==> src/rtl/tag_lookup_ctrl_l2.sv <==
// L2 tag lookup controller: sequences one tag-memory lookup per request, fills
// misses into a round-robin victim way and reports hit/miss with saturating stats.
`ifndef BW_WORD_ADDR
`define BW_WORD_ADDR 16
`endif
`ifndef BW_BLOCK
`define BW_BLOCK 2
`endif

module tag_lookup_ctrl_l2 #(
    parameter int CACHE_BLOCK_CAPACITY = 128,
    parameter int CACHE_SET_SIZE       = 4,
    localparam int BW_GRP = $clog2(CACHE_SET_SIZE),
    localparam int BW_ADD = $clog2(CACHE_BLOCK_CAPACITY),
    localparam int BW_SET = BW_ADD - BW_GRP,
    localparam int BW_TAG = `BW_WORD_ADDR - BW_SET - `BW_BLOCK,
    localparam int SW     = (BW_SET > 0) ? BW_SET : 1
) (
    input  logic                     clock_i,
    input  logic                     resetn_i,
    input  logic                     req_valid_i,
    output logic                     req_ready_o,
    input  logic [`BW_WORD_ADDR-1:0] req_addr_i,
    output logic                     rsp_valid_o,
    input  logic                     rsp_ready_i,
    output logic                     rsp_hit_o,
    output logic [BW_ADD-1:0]        rsp_add_o,
    output logic                     rsp_evict_o,
    output logic [BW_TAG-1:0]        rsp_evict_tag_o,
    output logic [SW-1:0]            tm_set_o,
    output logic [BW_TAG-1:0]        tm_tag_o,
    output logic [BW_ADD-1:0]        tm_add_o,
    output logic                     tm_wren_o,
    input  logic                     tm_hit_i,
    input  logic [BW_ADD-1:0]        tm_add_i,
    input  logic [BW_TAG-1:0]        tm_tag_i,
    output logic [31:0]              hit_count_o,
    output logic [31:0]              miss_count_o
);

    localparam int NUM_SETS = CACHE_BLOCK_CAPACITY / CACHE_SET_SIZE;

    typedef enum logic [2:0] {IDLE, LOOKUP, CHECK, FILL, RESP} state_t;

    state_t                    state_q;
    logic [BW_TAG-1:0]         tag_q;
    logic [SW-1:0]             set_q;
    logic [BW_TAG-1:0]         addr_tag;
    logic [SW-1:0]             addr_set;
    logic [CACHE_BLOCK_CAPACITY-1:0] valid_q;
    logic [BW_GRP-1:0]         ptr_q [NUM_SETS];
    logic [BW_GRP-1:0]         victim_way;
    logic                      unused_blk_bits;

    assign addr_tag        = req_addr_i[`BW_WORD_ADDR-1 -: BW_TAG];
    assign unused_blk_bits = ^req_addr_i[`BW_BLOCK-1:0];
    assign victim_way      = ptr_q[set_q];

    generate
        if (BW_SET > 0) begin : g_set
            assign addr_set = req_addr_i[BW_SET+`BW_BLOCK-1 : `BW_BLOCK];
            assign tm_add_o = {victim_way, set_q};
        end else begin : g_noset
            assign addr_set = '0;
            assign tm_add_o = victim_way;
        end
    endgenerate

    // In IDLE the incoming address is presented so the memory sees it early;
    // from LOOKUP onwards the captured request is held.
    assign tm_set_o = (state_q == IDLE) ? addr_set : set_q;
    assign tm_tag_o = (state_q == IDLE) ? addr_tag : tag_q;

    always_ff @(posedge clock_i or negedge resetn_i) begin
        if (!resetn_i) begin
            state_q         <= IDLE;
            req_ready_o     <= 1'b0;
            tag_q           <= '0;
            set_q           <= '0;
            rsp_valid_o     <= 1'b0;
            rsp_hit_o       <= 1'b0;
            rsp_add_o       <= '0;
            rsp_evict_o     <= 1'b0;
            rsp_evict_tag_o <= '0;
            tm_wren_o       <= 1'b0;
            valid_q         <= '0;
            hit_count_o     <= '0;
            miss_count_o    <= '0;
            for (int unsigned i = 0; i < NUM_SETS; i++) ptr_q[i] <= '0;
        end else begin
            case (state_q)
                IDLE: begin
                    if (req_valid_i && req_ready_o) begin
                        tag_q       <= addr_tag;
                        set_q       <= addr_set;
                        req_ready_o <= 1'b0;
                        state_q     <= LOOKUP;
                    end else begin
                        req_ready_o <= 1'b1;
                    end
                end
                LOOKUP: state_q <= CHECK;
                CHECK: begin
                    if (tm_hit_i) begin
                        rsp_hit_o   <= 1'b1;
                        rsp_add_o   <= tm_add_i;
                        rsp_evict_o <= 1'b0;
                        rsp_valid_o <= 1'b1;
                        if (hit_count_o != '1) hit_count_o <= hit_count_o + 32'd1;
                        state_q     <= RESP;
                    end else begin
                        rsp_evict_tag_o <= tm_tag_i;
                        rsp_evict_o     <= valid_q[tm_add_o];
                        tm_wren_o       <= 1'b1;
                        if (miss_count_o != '1) miss_count_o <= miss_count_o + 32'd1;
                        state_q         <= FILL;
                    end
                end
                FILL: begin
                    tm_wren_o          <= 1'b0;
                    valid_q[tm_add_o]  <= 1'b1;
                    if (victim_way == BW_GRP'(CACHE_SET_SIZE - 1))
                        ptr_q[set_q] <= '0;
                    else
                        ptr_q[set_q] <= victim_way + BW_GRP'(1);
                    rsp_hit_o          <= 1'b0;
                    rsp_add_o          <= tm_add_o;
                    rsp_valid_o        <= 1'b1;
                    state_q            <= RESP;
                end
                RESP: begin
                    if (rsp_ready_i) begin
                        rsp_valid_o <= 1'b0;
                        req_ready_o <= 1'b1;
                        state_q     <= IDLE;
                    end
                end
                default: state_q <= IDLE;
            endcase
        end
    end

endmodule

==> config.mk <==
export PLATFORM = asap7
export DESIGN_NAME = tag_lookup_ctrl_l2
export DESIGN_NICKNAME = d
export VERILOG_FILES = /design/src/rtl/tag_lookup_ctrl_l2.sv
export SDC_FILE = /design/constraint.sdc
export NUM_CORES = 1
export LEC_CHECK = 0
export BUFFER_PORTS_ARGS = -buffer_cell BUFx3_ASAP7_75t_R
export CAP_MARGIN = 25
export CORE_ASPECT_RATIO = 1.25
export CORE_UTILIZATION = 35
export CORNER = BC
export DETAILED_ROUTE_END_ITERATION = 7
export MAX_ROUTING_LAYER = M5
export PLACE_DENSITY_LB_ADDON = 0.2
export SYNTH_ARGS = -nofsm -noshare
export SYNTH_HDL_FRONTEND = slang
export SYNTH_SLANG_ARGS = --single-unit
==> constraint.sdc <==
# times in ps, capacitances in fF
create_clock -name clock_i -period 310 [get_ports clock_i]
set_input_delay 15.5 -clock clock_i [delete_from_list [all_inputs] [get_ports clock_i]]
set_output_delay 15.5 -clock clock_i [all_outputs]
set_load 5 [all_outputs]
==> asap7_excerpts/config.mk <==
# Excerpt of asap7/config.mk
# A value set with ?= is a default, which the design's own settings replace.
export DONT_USE_CELLS          = *x1p*_ASAP7* *xp*_ASAP7*
export DONT_USE_CELLS          += SDF* ICG*
export IO_PLACER_H             ?= M4
export IO_PLACER_V             ?= M5
export PLACE_DENSITY ?= 0.60
export MIN_ROUTING_LAYER       ?= M2
export MIN_CLK_ROUTING_LAYER   ?= M4
export MAX_ROUTING_LAYER       ?= M7
==> asap7_excerpts/tech.lef <==
# Excerpt of asap7/lef/asap7_tech_1x_201209.lef
LAYER M1
  TYPE ROUTING ;
  DIRECTION VERTICAL ;
  PITCH 0.036 ;
  WIDTH 0.018 ;
END M1
LAYER M2
  TYPE ROUTING ;
  DIRECTION HORIZONTAL ;
  WIDTH 0.018 ;
  PITCH 0.045 0.036 ;
END M2
LAYER M3
  TYPE ROUTING ;
  DIRECTION VERTICAL ;
  PITCH 0.036 ;
  WIDTH 0.018 ;
END M3
LAYER M4
  TYPE ROUTING ;
  DIRECTION HORIZONTAL ;
  PITCH 0.048 ;
  WIDTH 0.024 ;
END M4
LAYER M5
  TYPE ROUTING ;
  DIRECTION VERTICAL ;
  PITCH 0.048 ;
  WIDTH 0.024 ;
END M5
LAYER M6
  TYPE ROUTING ;
  DIRECTION HORIZONTAL ;
  PITCH 0.064 ;
  WIDTH 0.032 ;
END M6
LAYER M7
  TYPE ROUTING ;
  DIRECTION VERTICAL ;
  PITCH 0.064 ;
  WIDTH 0.032 ;
  TYPE ROUTING ;
  DIRECTION VERTICAL ;
END M7
# Excerpt of asap7/lef/asap7sc7p5t_28_R_1x_220121a.lef
SITE asap7sc7p5t
  CLASS CORE ;
  SIZE 0.054 BY 0.270 ;
END asap7sc7p5t
==> asap7_excerpts/setRC.tcl <==
# Excerpt of asap7/setRC.tcl
# kohm/um and fF/um, for estimates until the routed wires are extracted.
set_layer_rc -layer M2 -resistance 4.62311E-02 -capacitance 1.84542E-01
set_layer_rc -layer M3 -resistance 3.63251E-02 -capacitance 1.53955E-01
set_layer_rc -layer M4 -resistance 2.03083E-02 -capacitance 1.89434E-01
set_layer_rc -layer M5 -resistance 1.93005E-02 -capacitance 1.71593E-01
set_layer_rc -layer M6 -resistance 1.18619E-02 -capacitance 1.76146E-01
set_layer_rc -layer M7 -resistance 1.25311E-02 -capacitance 1.47030E-01
set_wire_rc -signal -resistance 3.23151E-02 -capacitance 1.73323E-01
set_wire_rc -clock -resistance 5.13971E-02 -capacitance 1.44549E-01
==> asap7_excerpts/cells.lib <==
/* Parts of the Liberty data used for synthesis and timing (excerpt, values as in the source).
   Cells: for some kinds of gate, the type with the most instances after synthesis of run 1. It also
   covers part of the worst setup path after synthesis of run 1. Delay tables are given for some
   arcs of that path, cut to the rows and columns near its slews and loads. Of an arc's conditions,
   only those that set its delay on the path are kept. The other tables are samples, cut to their
   first index points. All files have the units and conditions of the first. Everything else is left
   out. */
/* asap7/lib/NLDM/asap7sc7p5t_AO_RVT_FF_nldm_211120.lib.gz */
library (asap7sc7p5t_AO_RVT_FF_nldm_211120) {
  delay_model : table_lookup;
  capacitive_load_unit (1,ff);
  leakage_power_unit : "1pW";
  time_unit : "1ps";
  voltage_unit : "1V";
  input_threshold_pct_fall : 50;
  input_threshold_pct_rise : 50;
  nom_temperature : 0;
  nom_voltage : 0.77;
  output_threshold_pct_fall : 50;
  output_threshold_pct_rise : 50;
  slew_lower_threshold_pct_fall : 10;
  slew_lower_threshold_pct_rise : 10;
  slew_upper_threshold_pct_fall : 90;
  slew_upper_threshold_pct_rise : 90;
  operating_conditions (PVT_0P77V_0C) {
    process : 1;
    temperature : 0;
    voltage : 0.77;
  }
  lu_table_template (delay_template_7x7_x1) {
    variable_1 : input_net_transition;
    variable_2 : total_output_net_capacitance;
  }
  cell (AOI211x1_ASAP7_75t_R) {
    area : 0.17496;
    pin (Y) {
      direction : output;
      function : "(!A1 * !B * !C) + (!A2 * !B * !C)";
      max_capacitance : 46.08;
      timing () {
        related_pin : "C";
        timing_sense : negative_unate;
        timing_type : combinational;
        when : "(!A1 * A2 * !B)";
        cell_rise (delay_template_7x7_x1) {
          index_1 ("10, 20, 40");
          index_2 ("1.44, 2.88");
          values ( \
            "12.7942, 18.3598", \
            "15.6823, 21.2399", \
            "19.7792, 26.7453" \
          );
        }
      }
    }
    pin (A1) {
      direction : input;
      capacitance : 0.91577;
    }
    pin (A2) {
      direction : input;
      capacitance : 0.997;
    }
    pin (B) {
      direction : input;
      capacitance : 0.975073;
    }
    pin (C) {
      direction : input;
      capacitance : 1.05968;
    }
  }
}
/* asap7/lib/NLDM/asap7sc7p5t_INVBUF_RVT_FF_nldm_220122.lib.gz */
library (asap7sc7p5t_INVBUF_RVT_FF_nldm_211120) {
  lu_table_template (delay_template_7x7_x1) {
    variable_1 : input_net_transition;
    variable_2 : total_output_net_capacitance;
  }
  cell (BUFx3_ASAP7_75t_R) {
    area : 0.08748;
    pin (Y) {
      direction : output;
      function : "A";
      max_capacitance : 92.16;
      timing () {
        related_pin : "A";
        timing_sense : positive_unate;
        timing_type : combinational;
        cell_fall (delay_template_7x7_x1) {
          index_1 ("5, 10, 20");
          index_2 ("2.88, 5.76, 11.52");
          values ( \
            "13.7857, 16.5021, 21.2998", \
            "15.4008, 18.1104, 22.91", \
            "18.4813, 21.196, 26.0084" \
          );
        }
      }
    }
    pin (A) {
      direction : input;
      capacitance : 0.693513;
    }
  }
  cell (INVx1_ASAP7_75t_R) {
    area : 0.04374;
    leakage_power () {
      value : 32.6162;
    }
    pin (Y) {
      direction : output;
      function : "!A";
      max_capacitance : 46.08;
    }
    pin (A) {
      direction : input;
      capacitance : 0.683716;
    }
  }
  cell (INVx2_ASAP7_75t_R) {
    area : 0.05832;
    pin (Y) {
      direction : output;
      function : "!A";
      max_capacitance : 92.16;
      timing () {
        related_pin : "A";
        timing_sense : negative_unate;
        timing_type : combinational;
        cell_rise (delay_template_7x7_x1) {
          index_1 ("20, 40");
          index_2 ("5.76, 11.52, 23.04");
          values ( \
            "15.8389, 23.4689, 38.5453", \
            "21.1601, 30.3434, 45.7047" \
          );
        }
      }
    }
    pin (A) {
      direction : input;
      capacitance : 1.32045;
    }
  }
}
/* asap7/lib/NLDM/asap7sc7p5t_OA_RVT_FF_nldm_211120.lib.gz */
library (asap7sc7p5t_OA_RVT_FF_nldm_211120) {
  lu_table_template (delay_template_7x7_x1) {
    variable_1 : input_net_transition;
    variable_2 : total_output_net_capacitance;
  }
  cell (OA21x2_ASAP7_75t_R) {
    area : 0.10206;
    pin (Y) {
      direction : output;
      function : "(A1 * B) + (A2 * B)";
      max_capacitance : 92.16;
      timing () {
        related_pin : "A2";
        timing_sense : positive_unate;
        timing_type : combinational;
        cell_rise (delay_template_7x7_x1) {
          index_1 ("10, 20, 40");
          index_2 ("1.44, 2.88");
          values ( \
            "16.5926, 19.1316", \
            "19.3188, 21.8512", \
            "23.0486, 25.6471" \
          );
        }
      }
    }
    pin (A1) {
      direction : input;
      capacitance : 0.618357;
    }
    pin (A2) {
      direction : input;
      capacitance : 0.64849;
    }
    pin (B) {
      direction : input;
      capacitance : 0.636321;
    }
  }
  cell (OAI21x1_ASAP7_75t_R) {
    area : 0.11664;
    leakage_power () {
      value : 91.5746;
    }
    pin (Y) {
      direction : output;
      function : "(!A1 * !A2) + (!B)";
      max_capacitance : 46.08;
    }
    pin (A1) {
      direction : input;
      capacitance : 1.23921;
    }
    pin (A2) {
      direction : input;
      capacitance : 1.07892;
    }
    pin (B) {
      direction : input;
      capacitance : 1.37889;
    }
  }
}
/* asap7/lib/NLDM/asap7sc7p5t_SIMPLE_RVT_FF_nldm_211120.lib.gz */
library (asap7sc7p5t_SIMPLE_RVT_FF_nldm_250407) {
  lu_table_template (delay_template_7x7) {
    variable_1 : input_net_transition;
    variable_2 : total_output_net_capacitance;
  }
  cell (NAND2x1_ASAP7_75t_R) {
    area : 0.08748;
    pin (Y) {
      direction : output;
      function : "(!A) + (!B)";
      max_capacitance : 46.08;
      timing () {
        related_pin : "A";
        timing_sense : negative_unate;
        timing_type : combinational;
        cell_fall (delay_template_7x7) {
          index_1 ("10, 20, 40");
          index_2 ("5.76, 11.52");
          values ( \
            "17.006, 28.6087", \
            "19.0134, 30.6546", \
            "22.4075, 34.6387" \
          );
        }
      }
    }
    pin (A) {
      direction : input;
      capacitance : 1.07898;
    }
    pin (B) {
      direction : input;
      capacitance : 1.08055;
    }
  }
  cell (NOR3x2_ASAP7_75t_R) {
    area : 0.2916;
    pin (Y) {
      direction : output;
      function : "(!A * !B * !C)";
      max_capacitance : 92.16;
      timing () {
        related_pin : "B";
        timing_sense : negative_unate;
        timing_type : combinational;
        cell_fall (delay_template_7x7) {
          index_1 ("10, 20, 40");
          index_2 ("5.76, 11.52");
          values ( \
            "15.4233, 22.3373", \
            "18.503, 25.4829", \
            "23.7574, 31.7357" \
          );
        }
      }
    }
    pin (A) {
      direction : input;
      capacitance : 2.90047;
    }
    pin (B) {
      direction : input;
      capacitance : 2.83544;
    }
    pin (C) {
      direction : input;
      capacitance : 2.63188;
    }
  }
}
/* asap7/lib/NLDM/asap7sc7p5t_SEQ_RVT_FF_nldm_220123.lib */
library (asap7sc7p5t_SEQ_RVT_FF_nldm_220123) {
  lu_table_template (delay_template_7x7) {
    variable_1 : input_net_transition;
    variable_2 : total_output_net_capacitance;
  }
  power_lut_template (passive_power_template_7x1) {
    variable_1 : input_transition_time;
  }
  cell (DFFASRHQNx1_ASAP7_75t_R) {
    area : 0.37908;
    leakage_power () {
      value : 190.671;
    }
    pin (QN) {
      direction : output;
      function : "IQN";
      max_capacitance : 46.08;
      timing () {
        related_pin : "CLK";
        timing_sense : non_unate;
        timing_type : rising_edge;
        cell_fall (delay_template_7x7) {
          index_1 ("5, 10");
          index_2 ("0.72, 1.44");
          values ( \
            "36.5224, 40.4407", \
            "38.0546, 41.9779" \
          );
        }
      }
    }
    pin (CLK) {
      direction : input;
      capacitance : 0.503152;
      internal_power () {
        when : "(!D * !RESETN * !SETN * !QN)";
        rise_power (passive_power_template_7x1) {
          index_1 ("5, 10");
          values ( \
            "0.3345, 0.32966" \
          );
        }
      }
    }
    pin (D) {
      direction : input;
      capacitance : 0.623429;
    }
    pin (RESETN) {
      direction : input;
      capacitance : 0.802909;
    }
    pin (SETN) {
      direction : input;
      capacitance : 1.16446;
    }
    ff (IQN,IQNN) {
      clear : "!SETN";
      clocked_on : "CLK";
      next_state : "!D";
      preset : "!RESETN";
    }
  }
}
# == Yosys cells after proc, flatten, opt, wreduce, memory -nomap -nowiden ==
# Index checks and enable logic that the tools add are counted.
# totals
word_cells,113
in_bits,37
output_inout_bits,106
register_bits,294
# classes
bitwise,5
n_lt_le_gt_ge,4
n_reduce_logical,16
muxes,29
eq_ne,11
add_sub_neg,3
# op_table
cell,n
$or 128x128->128,1
$add 32x1->32 const B,2
$and 64x64->64,1
$bwmux 64,1
$mux 64,1
$ne 32x32->1 const B,2
$not 64->64,1
$pmux 3 s5,1
$pmux 7 s2,1
$reduce_and 2->1,6
$bmux 2 s5,1
$demux 2 s5,1
$mux 3,3
$mux 9,1
$reduce_and 3->1,3
$lt 7x8->1 const B,1
$mux 1,8
$bmux 1 s7,1
$demux 1 s7,1
$ge 7x1->1 const B,1
$mux 7,1
$eq 3x2->1 const B,2
$ge 6x6->1 const B,1
$lt 6x1->1 const B,1
other kinds (16),25

# == Depth between registers and ports, before layout ==
# Gate-level depths: netlist of run 1.
# depth
word_depth,9
mapped_depth,12
ltp_nobuf,9

# == Worst setup path before layout of run 1 ==
# No wires, ideal clock.
# synth_path
path_kind,register to register
startpoint,register set_q[1]
endpoint,register ptr_q[43] (netlist name)
required_ps,295.3
t_arrival_ps,283.2
path_stages_with_launch,13
synth_period_minus_slack_ps,297.9
path_slack_ps,12.1
setup_time_ps,14.7
path_cell_list,DFFASRHQNx1 -> BUFx4f -> OR2x2 -> BUFx3 -> OA21x2 -> OA211x2 -> AOI211x1 -> NOR3x2 -> INVx2 -> NAND2x1 -> NAND2x2 -> BUFx3 -> OA21x2
# synth_via
word_cells_on_any_way,15
cone_classes,add/sub (1); order compare (2); eq/ne (1); mux (7); bitwise (3); reduce/logical (1)
# synth_rtl
item,line,rtl
start: declaration,47,logic [SW-1:0] set_q;
start signal: assignment,95,set_q <= addr_set;
$not 5->6 (not written as such) (*),57,assign victim_way = ptr_q[set_q];
$bmux 2 s5 (*),57,
$mux 2 (not written as such) (*) (2 in a row),57,
via tm_add_o[5],32,"output logic [BW_ADD-1:0] tm_add_o,"
$add 2x1->2,125,ptr_q[set_q] <= victim_way + BW_GRP'(1);
$bwmux 64,125,
$mux 64 (*),122,if (victim_way == BW_GRP'(CACHE_SET_SIZE - 1))
end signal: indexed assignment,125,
end: declaration,51,logic [BW_GRP-1:0] ptr_q [NUM_SETS];
# The timed path passes the listed nets; every way through them passes the cells marked *. The select of a mux whose other input is x is not followed.
# A chain may end at the register's enable or synchronous reset.

# == Final worst setup path of run 1 ==
# layout_path
startpoint,register set_q[1]
endpoint,register ptr_q[21] (netlist name)
# layout_via
elab_chain_cells,8
word_cells_on_any_way,15
cone_classes,add/sub (1); order compare (2); eq/ne (1); mux (7); bitwise (3); reduce/logical (1)
# layout_rtl
item,line
$not 5->6 (not written as such) (*),"57, 123, 125"
"parallel branches: the longest is 6 deep, another holds $add 2x1->2",--
$mux 64 (*),122
# Every way passes the cells marked *. The select of a mux whose other input is x is not followed.

# == Cells and area after synthesis of run 1, for the excerpt's cell types ==
# synth_cells_by_type
cell,n,total_area_um2
DFFASRHQNx1,294,111.450
OAI21x1,155,18.079
INVx1,133,5.817
NAND2x1,120,10.498
OA21x2,106,10.818
BUFx3,10,0.875
INVx2,3,0.175
NOR3x2,1,0.292
AOI211x1,1,0.175
types not in the excerpt (28),571,56.687
total,1394,214.865

# == Worst setup path after synthesis of run 1, arc by arc ==
# No wires, ideal clock.
# synth_path_start
path_kind,register to register
launch_clk_at_ps,0.0
# synth_arcs
cell,arc,edges,in_slew_ps,load_fF,cell_delay_ps,out_arrival_ps
DFFASRHQNx1,CLK->QN,rise->fall,0.0,1.09,37.0,37.0
BUFx4f,A->Y,fall->fall,16.8,9.51,21.2,58.2
OR2x2,B->Y,fall->fall,15.3,0.69,18.0,76.2
BUFx3,A->Y,fall->fall,6.3,8.03,18.8,95.0
OA21x2,A2->Y,fall->fall,16.4,0.44,18.5,113.5
OA211x2,C->Y,fall->fall,5.8,1.06,26.6,140.2
AOI211x1,C->Y,fall->rise,10.3,2.74,17.9,158.1
NOR3x2,B->Y,rise->fall,31.5,6.93,23.1,181.1
INVx2,A->Y,fall->rise,27.7,9.84,23.7,204.8
NAND2x1,A->Y,rise->fall,33.9,6.11,22.1,226.9
NAND2x2,B->Y,fall->rise,40.2,3.38,18.2,245.1
BUFx3,A->Y,rise->rise,21.0,6.48,21.2,266.3
OA21x2,A2->Y,rise->rise,16.3,0.62,16.9,283.2
# synth_capture
t_arrival_ps,283.2
required_ps,295.3
path_slack_ps,12.1

==> impl_metrics.ini, run 1 <==
[finish]
final_util_pct = 43.49
drive_gt1_share_pct = 34.95
fin_cells = 2161
final_cell_mix = DFFASRHQNx1, TIEHIx1, BUFx3
nFillCells = 3012
area_growth_pct = 23.11
final_area_sq_um = 264.5
final_nets = 1985
diodes = 0

[clocking]
cts_made_buffers = 17
path_clk_slew_ps = 16
clk_latency_ps = 70
h-tree-depth = 1
cts.root.buffer_cell = BUFx8
clockBufferDepth = 3
cts.sinks = 294
cts_tree = done

[worst_setup_path]
critical_path.top_delay_family = compound AO/OA/AOI/OAI gates
slowest_stage = DFFASRHQNx1
reg2regPathDepth = 13
end_kind = register
startpoint_type = register
worstPathArrival_ps = 371
max_stage_delay_ps = 50
crit_chain = BUFx6f -> BUFx12f -> NAND2x2 -> OA211x2 -> OA33x2 -> AO32x1 -> NOR3x2 -> BUFx3 -> BUFx6f -> NAND2x2 -> NAND2x2 -> BUFx6f -> OA21x2
critical_path_buf_inv_count = 5
r2r_slack_ps = -13
crit_fanout = 8
crit_type = register to register
r2r-end = ptr_q[21]$_DFFE_PN0P_
reg2reg_from = set_q[1]$_DFFE_PN0P_
required_ps = 358

[logic_synthesis]
synthFlopType = DFFASRHQNx1
yosys_warnings = 1
ys_ff_latch = 294
synthCells = 1394
netlist_area_sq_um = 214.9
ys_async_sr_fraction_pct = 100.0
netlist_top_cells_area = DFFASRHQNx1, OAI21x1, OA21x2, NAND2x1, OR3x1
synth.distinct_cells = 37
synth_top_area_share_pct = 51.87
synth_top_area_cell = DFFASRHQNx1
synth_area_per_cell_sq_um = 0.1541
yosysSeqAreaShare_pct = 51.87

[sta]
tns_ps = -446.8
fin_crit_ps = 322.7
setup_ws_ps = -12.72
rsz0062_at_grt = yes
fin_skew_ps = 8.664
setup_viol = 74
finalHoldViolations = 0
tightestPinTransition_ps = 172.6
max_freq_ghz = 3.099
drv_slew = 0
whs_ps = 4.077
slew_headroom_pct = 46.06
fin_crit_sh_pct = 104.1

[power]
power-per-cell-area_mw_per_mm2 = 24470
leakagePower_nw = 132.8
ir_drop_v = 0.01279
p_total_mw = 6.474

[min_path]
min_path_type = input pin to asynchronous set/reset pin

[drt]
m3_length_um = 2838
drt-m2-wl_um = 1991
via_per_inst = 7.045
drtIter0Drc = 358
drt_first_pass_iters = 4
vias = 15220
ant_nets = 0
routed_wirelength_um = 5287
drc = 0
avgRoutedWirePerCell_um = 2.447
wl_m4_um = 313

[floorplan]
start_util_pct = 35.33
die_area_sq_um = 717.6
rows = 102
io_pins = 143
core_area_sq_um = 608.2
die_w_um = 24.16
fp.dieH_um = 29.70

[place]
portBuffers = 140
place_congestion = 0.6329
placedCellCount = 1995
dpl-instance-area_sq_um = 245.8
post-dp-hpwl_um = 3625
post-place-ws_ps = -2.785

[global_routing]
grt_max_degree = 72
grt_pass1_wl_um = 7988
grt_pass1_vias = 13830
grt_overflow_total = 0
grtUsageTotal_pct = 11.35

[status]
violations = negative setup slack
status = complete, but fails checks

[flow_run]
cap_violations = 0
[what timing repair did]
item,4_1_cts,5_1_grt
pin swaps,6,9
hold buffers,115,0
setup buffers,15,3
resized for setup,20,30
cloned,1,4
setup endpoints to repair,95,129
endpoints found under the hold margin,175,0
[area by class of cell]
cell class	instances	area (sq um)	area share, %
clock buffers	23	6.036	2.282
clock inverters	5	0.4666	0.1764
inverters	136	6.036	2.282
multi-input cells	857	89.91	33.99
flip-flops and latches	294	111.5	42.13
well taps	204	5.949	2.249
tie cells	294	12.86	4.862
repair buffers	348	31.80	12.02
[kinds of logic (layout without fill, tap and decap cells)]
family                    Yosys count  count (layout)  synth area share (%)
AOI/OAI and AO/OA                 428             428                 21.93
xor gates and xnor gates           44              44                 3.284
buffers and inverters             242             512                 6.474
DFF                               294             294                 51.87
other                               1             294               0.02036
and+or+nand+nor                   385             385                 16.42
[cells in the mapped netlist (all sizes together), types with 3 or more instances]
master	number
AND2	68
AND3	12
AND4	9
AO21	79
AO221	7
AO32	4
AOI21	16
BUF	106
DFFASRHQN	294
INV	136
NAND2	123
NAND3	3
NOR2	35
NOR3	6
OA21	106
OA211	46
OA22	3
OAI21	155
OAI22	3
OR2	22
OR3	82
OR4	15
OR5	9
XNOR2	44
[routing by layer]
| metal | vias to the layer above | track usage, % | share of wire [%] |
|---|---|---|---|
| M2 | 8915 | 19.99 | 38 |
| M7 | - | - | 0 |
| M4 | 134 | 0.8510 | 5.9 |
| M1 | 5460 | - | - |
| M6 | 0 | - | 0 |
| M5 | 0 | 1.696 | 2.7 |
| M3 | 715 | 19.52 | 54 |
[how the worst max path moves through the flow]
stage                              endpoint            startpoint  slack (ps)  cells after the start
floorplan             ptr_q[43]$_DFFE_PN0P_  set_q[1]$_DFFE_PN0P_          12                     12
global placement    valid_q[10]$_DFFE_PN0P_  set_q[0]$_DFFE_PN0P_        -0.2                     10
detailed placement  valid_q[12]$_DFFE_PN0P_  set_q[0]$_DFFE_PN0P_          -3                     10
CTS                             tm_add_o[5]  set_q[1]$_DFFE_PN0P_         -10                     10
global route                    tm_add_o[5]  set_q[1]$_DFFE_PN0P_         -17                     10
finish                ptr_q[21]$_DFFE_PN0P_  set_q[1]$_DFFE_PN0P_         -13                     13
[report_power, final]
| part | total [mW] | internal, mW | switching (mW) |
|---|---|---|---|
| logic | 3.70 | 1.68 | 2.02 |
| registers | 1.70 | 1.45 | 0.249 |
| clock network | 1.07 | 0.555 | 0.514 |
[sequential cells by signal (all words and copies together), names as in the netlist]
signal	count
valid_q	128
ptr_q	64
hit_count_o	32
miss_count_o	32
rsp_evict_tag_o	9
tag_q	9
rsp_add_o	7
set_q	5
state_q	3
req_ready_o	1
rsp_evict_o	1
rsp_hit_o	1
rsp_valid_o	1
tm_wren_o	1
[worst min-delay path, stage by stage]
cell and delay [ps]:
BUFx2 10, BUFx2 12, BUFx2 13, BUFx6f 14
BUFx6f 23
Note: power is estimated with default switching activity, not from simulation.
==> run 2, diff against run 1 <==
--- a/config.mk
+++ b/config.mk
@@ -8,7 +8,7 @@
 export BUFFER_PORTS_ARGS = -buffer_cell BUFx3_ASAP7_75t_R
 export CAP_MARGIN = 25
 export CORE_ASPECT_RATIO = 1.25
-export CORE_UTILIZATION = 35
+export CORE_UTILIZATION = 55
 export CORNER = BC
 export DETAILED_ROUTE_END_ITERATION = 7
 export MAX_ROUTING_LAYER = M5
==> impl_metrics.ini, run 2 (synthesis results as in run 1) <==
[worst_setup_path]
startpoint_type = register
crit_fanout = 6
reg2regPathDepth = 12
slowest_stage = DFFASRHQNx1
critical_path.top_delay_family = buffers and inverters
required_ps = 295
path_depth = 11
worstPathArrival_ps = 303
path_common_cell = BUFx6f
max_stage_delay_ps = 43
critical_path_buf_inv_count = 6
end_kind = output port
crit_chain = BUFx6f -> BUFx12f -> BUFx6f -> NAND2x1 -> OA211x2 -> OR4x1 -> AO33x2 -> AOI221x1 -> INVx2 -> BUFx6f -> BUFx6f
crit_type = register to output port

[finish]
top_register = valid_q
final_area_sq_um = 262.5
multi_input_area_sq_um = 89.56
diodes = 0
largest_register_ffs = 128
final_nets = 1989
top_regs = valid_q: 128 flops, ptr_q: 64 flops
nFillCells = 1907
fin_cells = 2124
seq_area_sq_um = 111.5
area_growth_pct = 22.16
drive_gt1_share_pct = 34.91
final_cell_mix = DFFASRHQNx1, TIEHIx1, BUFx3
final_util_pct = 68.17

[min_path]
min_path_type = input pin to register
min_path_cells = 6

[sta]
setup_ws_ps = -8.211
finalHoldViolations = 0
setup_viol = 3
max_freq_ghz = 3.143
rsz0062_at_grt = yes
drv_slew = 0
fin_crit_sh_pct = 102.6
whs_ps = 3.571
slew_headroom_pct = 40.71
fin_skew_ps = 7.594
fin_crit_ps = 318.2
tns_ps = -20.15
tightestPinTransition_ps = 189.7

[clocking]
clockBufferDepth = 3
clk_latency_ps = 69
cts_made_buffers = 16
h-tree-depth = 1
path_clk_slew_ps = 14
cts.root.buffer_cell = BUFx8
cts_tree = done
cts.sinks = 294

[flow_run]
cap_violations = 0

[power]
p_total_mw = 6.298
leakagePower_nw = 131.3
ir_drop_v = 0.01066
power-per-cell-area_mw_per_mm2 = 24000

[status]
violations = negative setup slack
status = complete, but fails checks

[place]
post-place-ws_ps = 4.010
dpl-instance-area_sq_um = 244.5
placedCellCount = 1956
portBuffers = 140
place_congestion = 0.6500
post-dp-hpwl_um = 3439

[floorplan]
core_area_sq_um = 385.0
die_area_sq_um = 474.2
rows = 81
start_util_pct = 55.81
die_w_um = 19.68
io_pins = 143
fp.dieH_um = 24.10

[drt]
drc = 0
via_per_inst = 7.252
avgRoutedWirePerCell_um = 2.379
drt_first_pass_iters = 4
routed_wirelength_um = 5053
ant_nets = 0
vias = 15400
drtIter0Drc = 387

[global_routing]
grtUsageTotal_pct = 16.62
grt_overflow_total = 0
grt_max_degree = 72
grt_pass1_vias = 13930
grt_pass1_wl_um = 7737
run 2: changes by cell type in the layout (fill, tap and decap cells not counted), moves of 2 or more:
cell | previous run | this run
BUFx6f | 39 | 34
BUFx3 | 186 | 201
BUFx4f | 4 | 1
NAND2x1 | 115 | 120
INVx3 | 1 | 5
NAND2x2 | 8 | 3
INVx5 | 4 | 1
BUFx2 | 117 | 115
BUFx4 | 0 | 2
BUFx12 | 3 | 1
run 2: path summary, 6_finish.rpt:
path | to | from | slack (ps)
worst max-delay path | tm_add_o[6] | set_q[1]$_DFFE_PN0P_ | -8
worst min-delay path | rsp_add_o[3]$_DFFE_PN0P_ | tm_add_i[3] | 4
worst max register to register | rsp_evict_o$_DFFE_PN0P_ | set_q[1]$_DFFE_PN0P_ | -5
worst min register to register | valid_q[84]$_DFFE_PN0P_ | valid_q[84]$_DFFE_PN0P_ | 36
max in group asynchronous | valid_q[42]$_DFFE_PN0P_ | resetn_i | 225
min in group asynchronous | ptr_q[5]$_DFFE_PN0P_ | resetn_i | 5
run 2: timing repair:
| action | 4_1_cts | 5_1_grt |
|---|---|---|
| gates cloned | 2 | 1 |
| setup buffers | 22 | 2 |
| hold endpoints to repair | 102 | 4 |
| hold buffers | 111 | 2 |
| resized for setup | 17 | 5 |
| pin swaps | 7 | 3 |
| endpoints found under the setup margin | 12 | 54 |
run 2: cell type report:
type                       count  share of cell area (%)
sequential                   294                   42.46
tap                          162                   1.800
timing repair buffer         353                   12.05
clock buffer                  22                   2.189
clock inverter                 6                  0.1833
multi-input combinational    857                   34.12
inverter                     136                   2.294
tie                          294                   4.899
run 2: tightest hold or removal path, cell delays in order:
cell,delay (ps)
BUFx2,11
BUFx3,11
BUFx2,12
NAND2x1,7
OA211x2,17
AOI21x1,5
run 2: layer usage:
metal  up-vias  part of all wire [%]  routed length, um  global-route usage [%]
M7           -                     0                  0                       -
M2        8671                    32               1592                   28.66
M5           0                   2.8                141                   2.363
M3        1132                    54               2714                   28.33
M6           0                     0                  0                       -
M1        5470                     -                  -                       -
M4         130                    12                605                   2.509
run 2: where the power goes:
part / internal [mW] / switching, mW / leakage [nW] / total (mW)
clock network: 0.525 / 0.504 / 5.99 / 1.03
registers: 1.45 / 0.259 / 31.0 / 1.71
logic: 1.60 / 1.95 / 94.3 / 3.56
==> run 3, diff against run 2 <==
--- a/config.mk
+++ b/config.mk
@@ -5,6 +5,8 @@
 export SDC_FILE = /design/constraint.sdc
 export NUM_CORES = 1
 export LEC_CHECK = 0
+export ABC_AREA = 1
+export ABC_CLOCK_PERIOD_IN_PS = 310
 export BUFFER_PORTS_ARGS = -buffer_cell BUFx3_ASAP7_75t_R
 export CAP_MARGIN = 25
 export CORE_ASPECT_RATIO = 1.25
==> impl_metrics.ini, run 3 <==
[worst_setup_path]
crit_end = tm_add_o[6]
critical_path.top_delay_family = simple AND/OR/NAND/NOR gates
end_kind = output port
crit_chain = BUFx6f -> BUFx6f -> OR2x2 -> AOI21x1 -> NOR2x1 -> AOI21x1 -> NAND2x1 -> NAND2x1 -> NOR2x2 -> INVx2 -> BUFx3
crit_type = register to output port
path_depth = 11
startpoint = set_q[0]$_DFFE_PN0P_
worstPathArrival_ps = 285
r2r_slack_ps = 11
reg2reg_from = set_q[1]$_DFFE_PN0P_
r2r-end = ptr_q[31]$_DFFE_PN0P_
crit_fanout = 18
critical_path_buf_inv_count = 4
slowest_stage = DFFASRHQNx1
required_ps = 295
max_stage_delay_ps = 43
reg2regPathDepth = 13
startpoint_type = register

[status]
status = finished clean

[logic_synthesis]
ys_async_sr_fraction_pct = 100.0
synth_most_common_cell = DFFASRHQNx1
synth_top_area_cell = DFFASRHQNx1
netlist_top_cells_area = DFFASRHQNx1, OAI21x1, NAND2x1, NOR2x1, AO21x1
synthCells = 1734
synth_top_area_share_pct = 45.45
yosysSeqAreaShare_pct = 45.45
ys_ff_latch = 294
synth.distinct_cells = 34
synthFlopType = DFFASRHQNx1
yosys-top-cells-count = DFFASRHQNx1, OAI21x1, INVx1
yosys_warnings = 1
netlist_area_sq_um = 245.2
synth_area_per_cell_sq_um = 0.1414

[finish]
seq_area_sq_um = 111.5
multi_input_area_sq_um = 116.3
drive_gt1_share_pct = 25.47
top_regs = valid_q: 128 flops, ptr_q: 64 flops
final_nets = 2351
area_growth_pct = 19.94
diodes = 0
final_util_pct = 66.43
top_register = valid_q
nFillCells = 2217
final_cell_mix = DFFASRHQNx1, TIEHIx1, OAI21x1
largest_register_ffs = 128
final_area_sq_um = 294.1

[power]
net-switching-power_mw = 3.271
switching_share_pct = 48.03
seqPwrFrac_pct = 27.2
power-per-cell-area_mw_per_mm2 = 23160
leakagePower_nw = 149.1
combinationalPowerShare_pct = 57.3
ir_drop_v = 0.008561
clock_power_share_pct = 15.5
p_int_mw = 3.540

[drt]
via_per_inst = 7.146
routed.top_layer = M5
routed_wirelength_um = 5742
drtIter0Drc = 377
drc = 0
drt_first_pass_iters = 4
ant_nets = 0
wl_m4_um = 739
avgRoutedWirePerCell_um = 2.299
vias = 17850
m3_length_um = 3016
drt-m2-wl_um = 1908

[floorplan]
io_pins = 143
die_w_um = 20.88
rows = 87
die_area_sq_um = 534.7
fp.dieH_um = 25.61
start_util_pct = 55.39
core_area_sq_um = 442.7

[flow_run]
cap_violations = 0

[clocking]
cts.sinks = 294
cts_made_buffers = 16
cts_tree = done
clockBufferDepth = 3
cts.root.buffer_cell = BUFx8
h-tree-depth = 1
path_clk_slew_ps = 19
clk_latency_ps = 67

[sta]
tns_ps = 0
slew_headroom_pct = 41.28
fin_crit_sh_pct = 96.81
setup_viol = 0
max_freq_ghz = 3.332
tightestPinTransition_ps = 187.9
drv_slew = 0
fin_skew_ps = 7.474
whs_ps = 2.116
finalHoldViolations = 0
setup_ws_ps = 9.899
fin_crit_ps = 300.1

[place]
dpl-instance-area_sq_um = 275.6
post-dp-hpwl_um = 3979
place_congestion = 0.6684
portBuffers = 140
post-place-ws_ps = 1.322

[global_routing]
grt_overflow_total = 0
grt_pass1_wl_um = 8829
grtUsageTotal_pct = 16.96
grt_pass1_vias = 16280
grt_max_degree = 97

[min_path]
worstHoldStart = tm_add_i[4]
min_path_type = input pin to register
## run 3: final cells by class
class                   count  share of cell area [%]
clock inverters             6                  0.2578
inverters                 224                   3.396
clock buffers              22                   1.988
tie cells                 294                   4.373
flip-flops and latches    294                   37.90
well taps                 174                   1.725
multi-input cells        1126                   39.56
repair buffers            358                   10.80
## run 3: repair_timing
| action | CTS | global route |
|---|---|---|
| hold endpoints to repair | 158 | 1 |
| setup buffers | 24 | 4 |
| cloned | 1 | 0 |
| hold buffers | 114 | 1 |
| pin swaps | 5 | 2 |
| endpoints found under the setup margin | 10 | 2 |
## run 3: kinds of logic after synthesis
logic type             count (synthesis)  synth area share, %
AO/OA/AOI/OAI                        493                22.20
other                                  1              0.01784
flip-flops                           294                45.45
buffers and inverters                313                7.124
AND/OR/NAND/NOR                      589                22.33
XOR/XNOR                              44                2.878
## run 3: power groups by stage
stage / sequential [mW] / combinational (mW) / clock (mW)
floorplan: 1.82 / 2.90 / 0
global placement: 1.88 / 3.61 / 0
detailed placement: 1.89 / 3.63 / 0
CTS: 1.86 / 3.84 / 1.06
global route: 1.87 / 4.02 / 1.09
finish: 1.86 / 3.90 / 1.06
## run 3: metal layers
layer / vias to the layer above / global-route usage (%)
M1: 6457 / -
M2: 10050 / 29.88
M3: 1273 / 28.44
M4: 69 / 3.348
M5: 0 / 1.506
M6: 0 / -
M7: - / -
## run 3: worst register-to-register path, stage delays in order (launching register included)
cell         delay [ps]
DFFASRHQNx1          54
BUFx12               30
NAND2x2              28
BUFx6f               19
OAI22x1              13
NOR3x1               12
NOR2x1               12
NOR2x1               13
NAND2x2               8
BUFx3                19
NOR2x2               17
NOR2x2               16
BUFx6f               21
OAI21x1              19
## run 3: per-stage QoR
stage | power (mW) | std cells
2_1_floorplan | 4.719 | 2027
3_3_place_gp | 5.487 | 2325
3_5_place_dp | 5.518 | 2325
4_1_cts | 6.751 | 2492
5_1_grt | 6.988 | 2498
6_report | 6.811 | 2498
## run 3: worst min path at each step
stage | depth (start not counted) | to
detailed placement | 1 | miss_count_o[17]$_DFFE_PN0P_
floorplan | 0 | hit_count_o[0]$_DFFE_PN0P_
global placement | 1 | miss_count_o[16]$_DFFE_PN0P_
finish | 5 | rsp_add_o[4]$_DFFE_PN0P_
global route | 5 | rsp_add_o[4]$_DFFE_PN0P_
CTS | 5 | rsp_add_o[3]$_DFFE_PN0P_
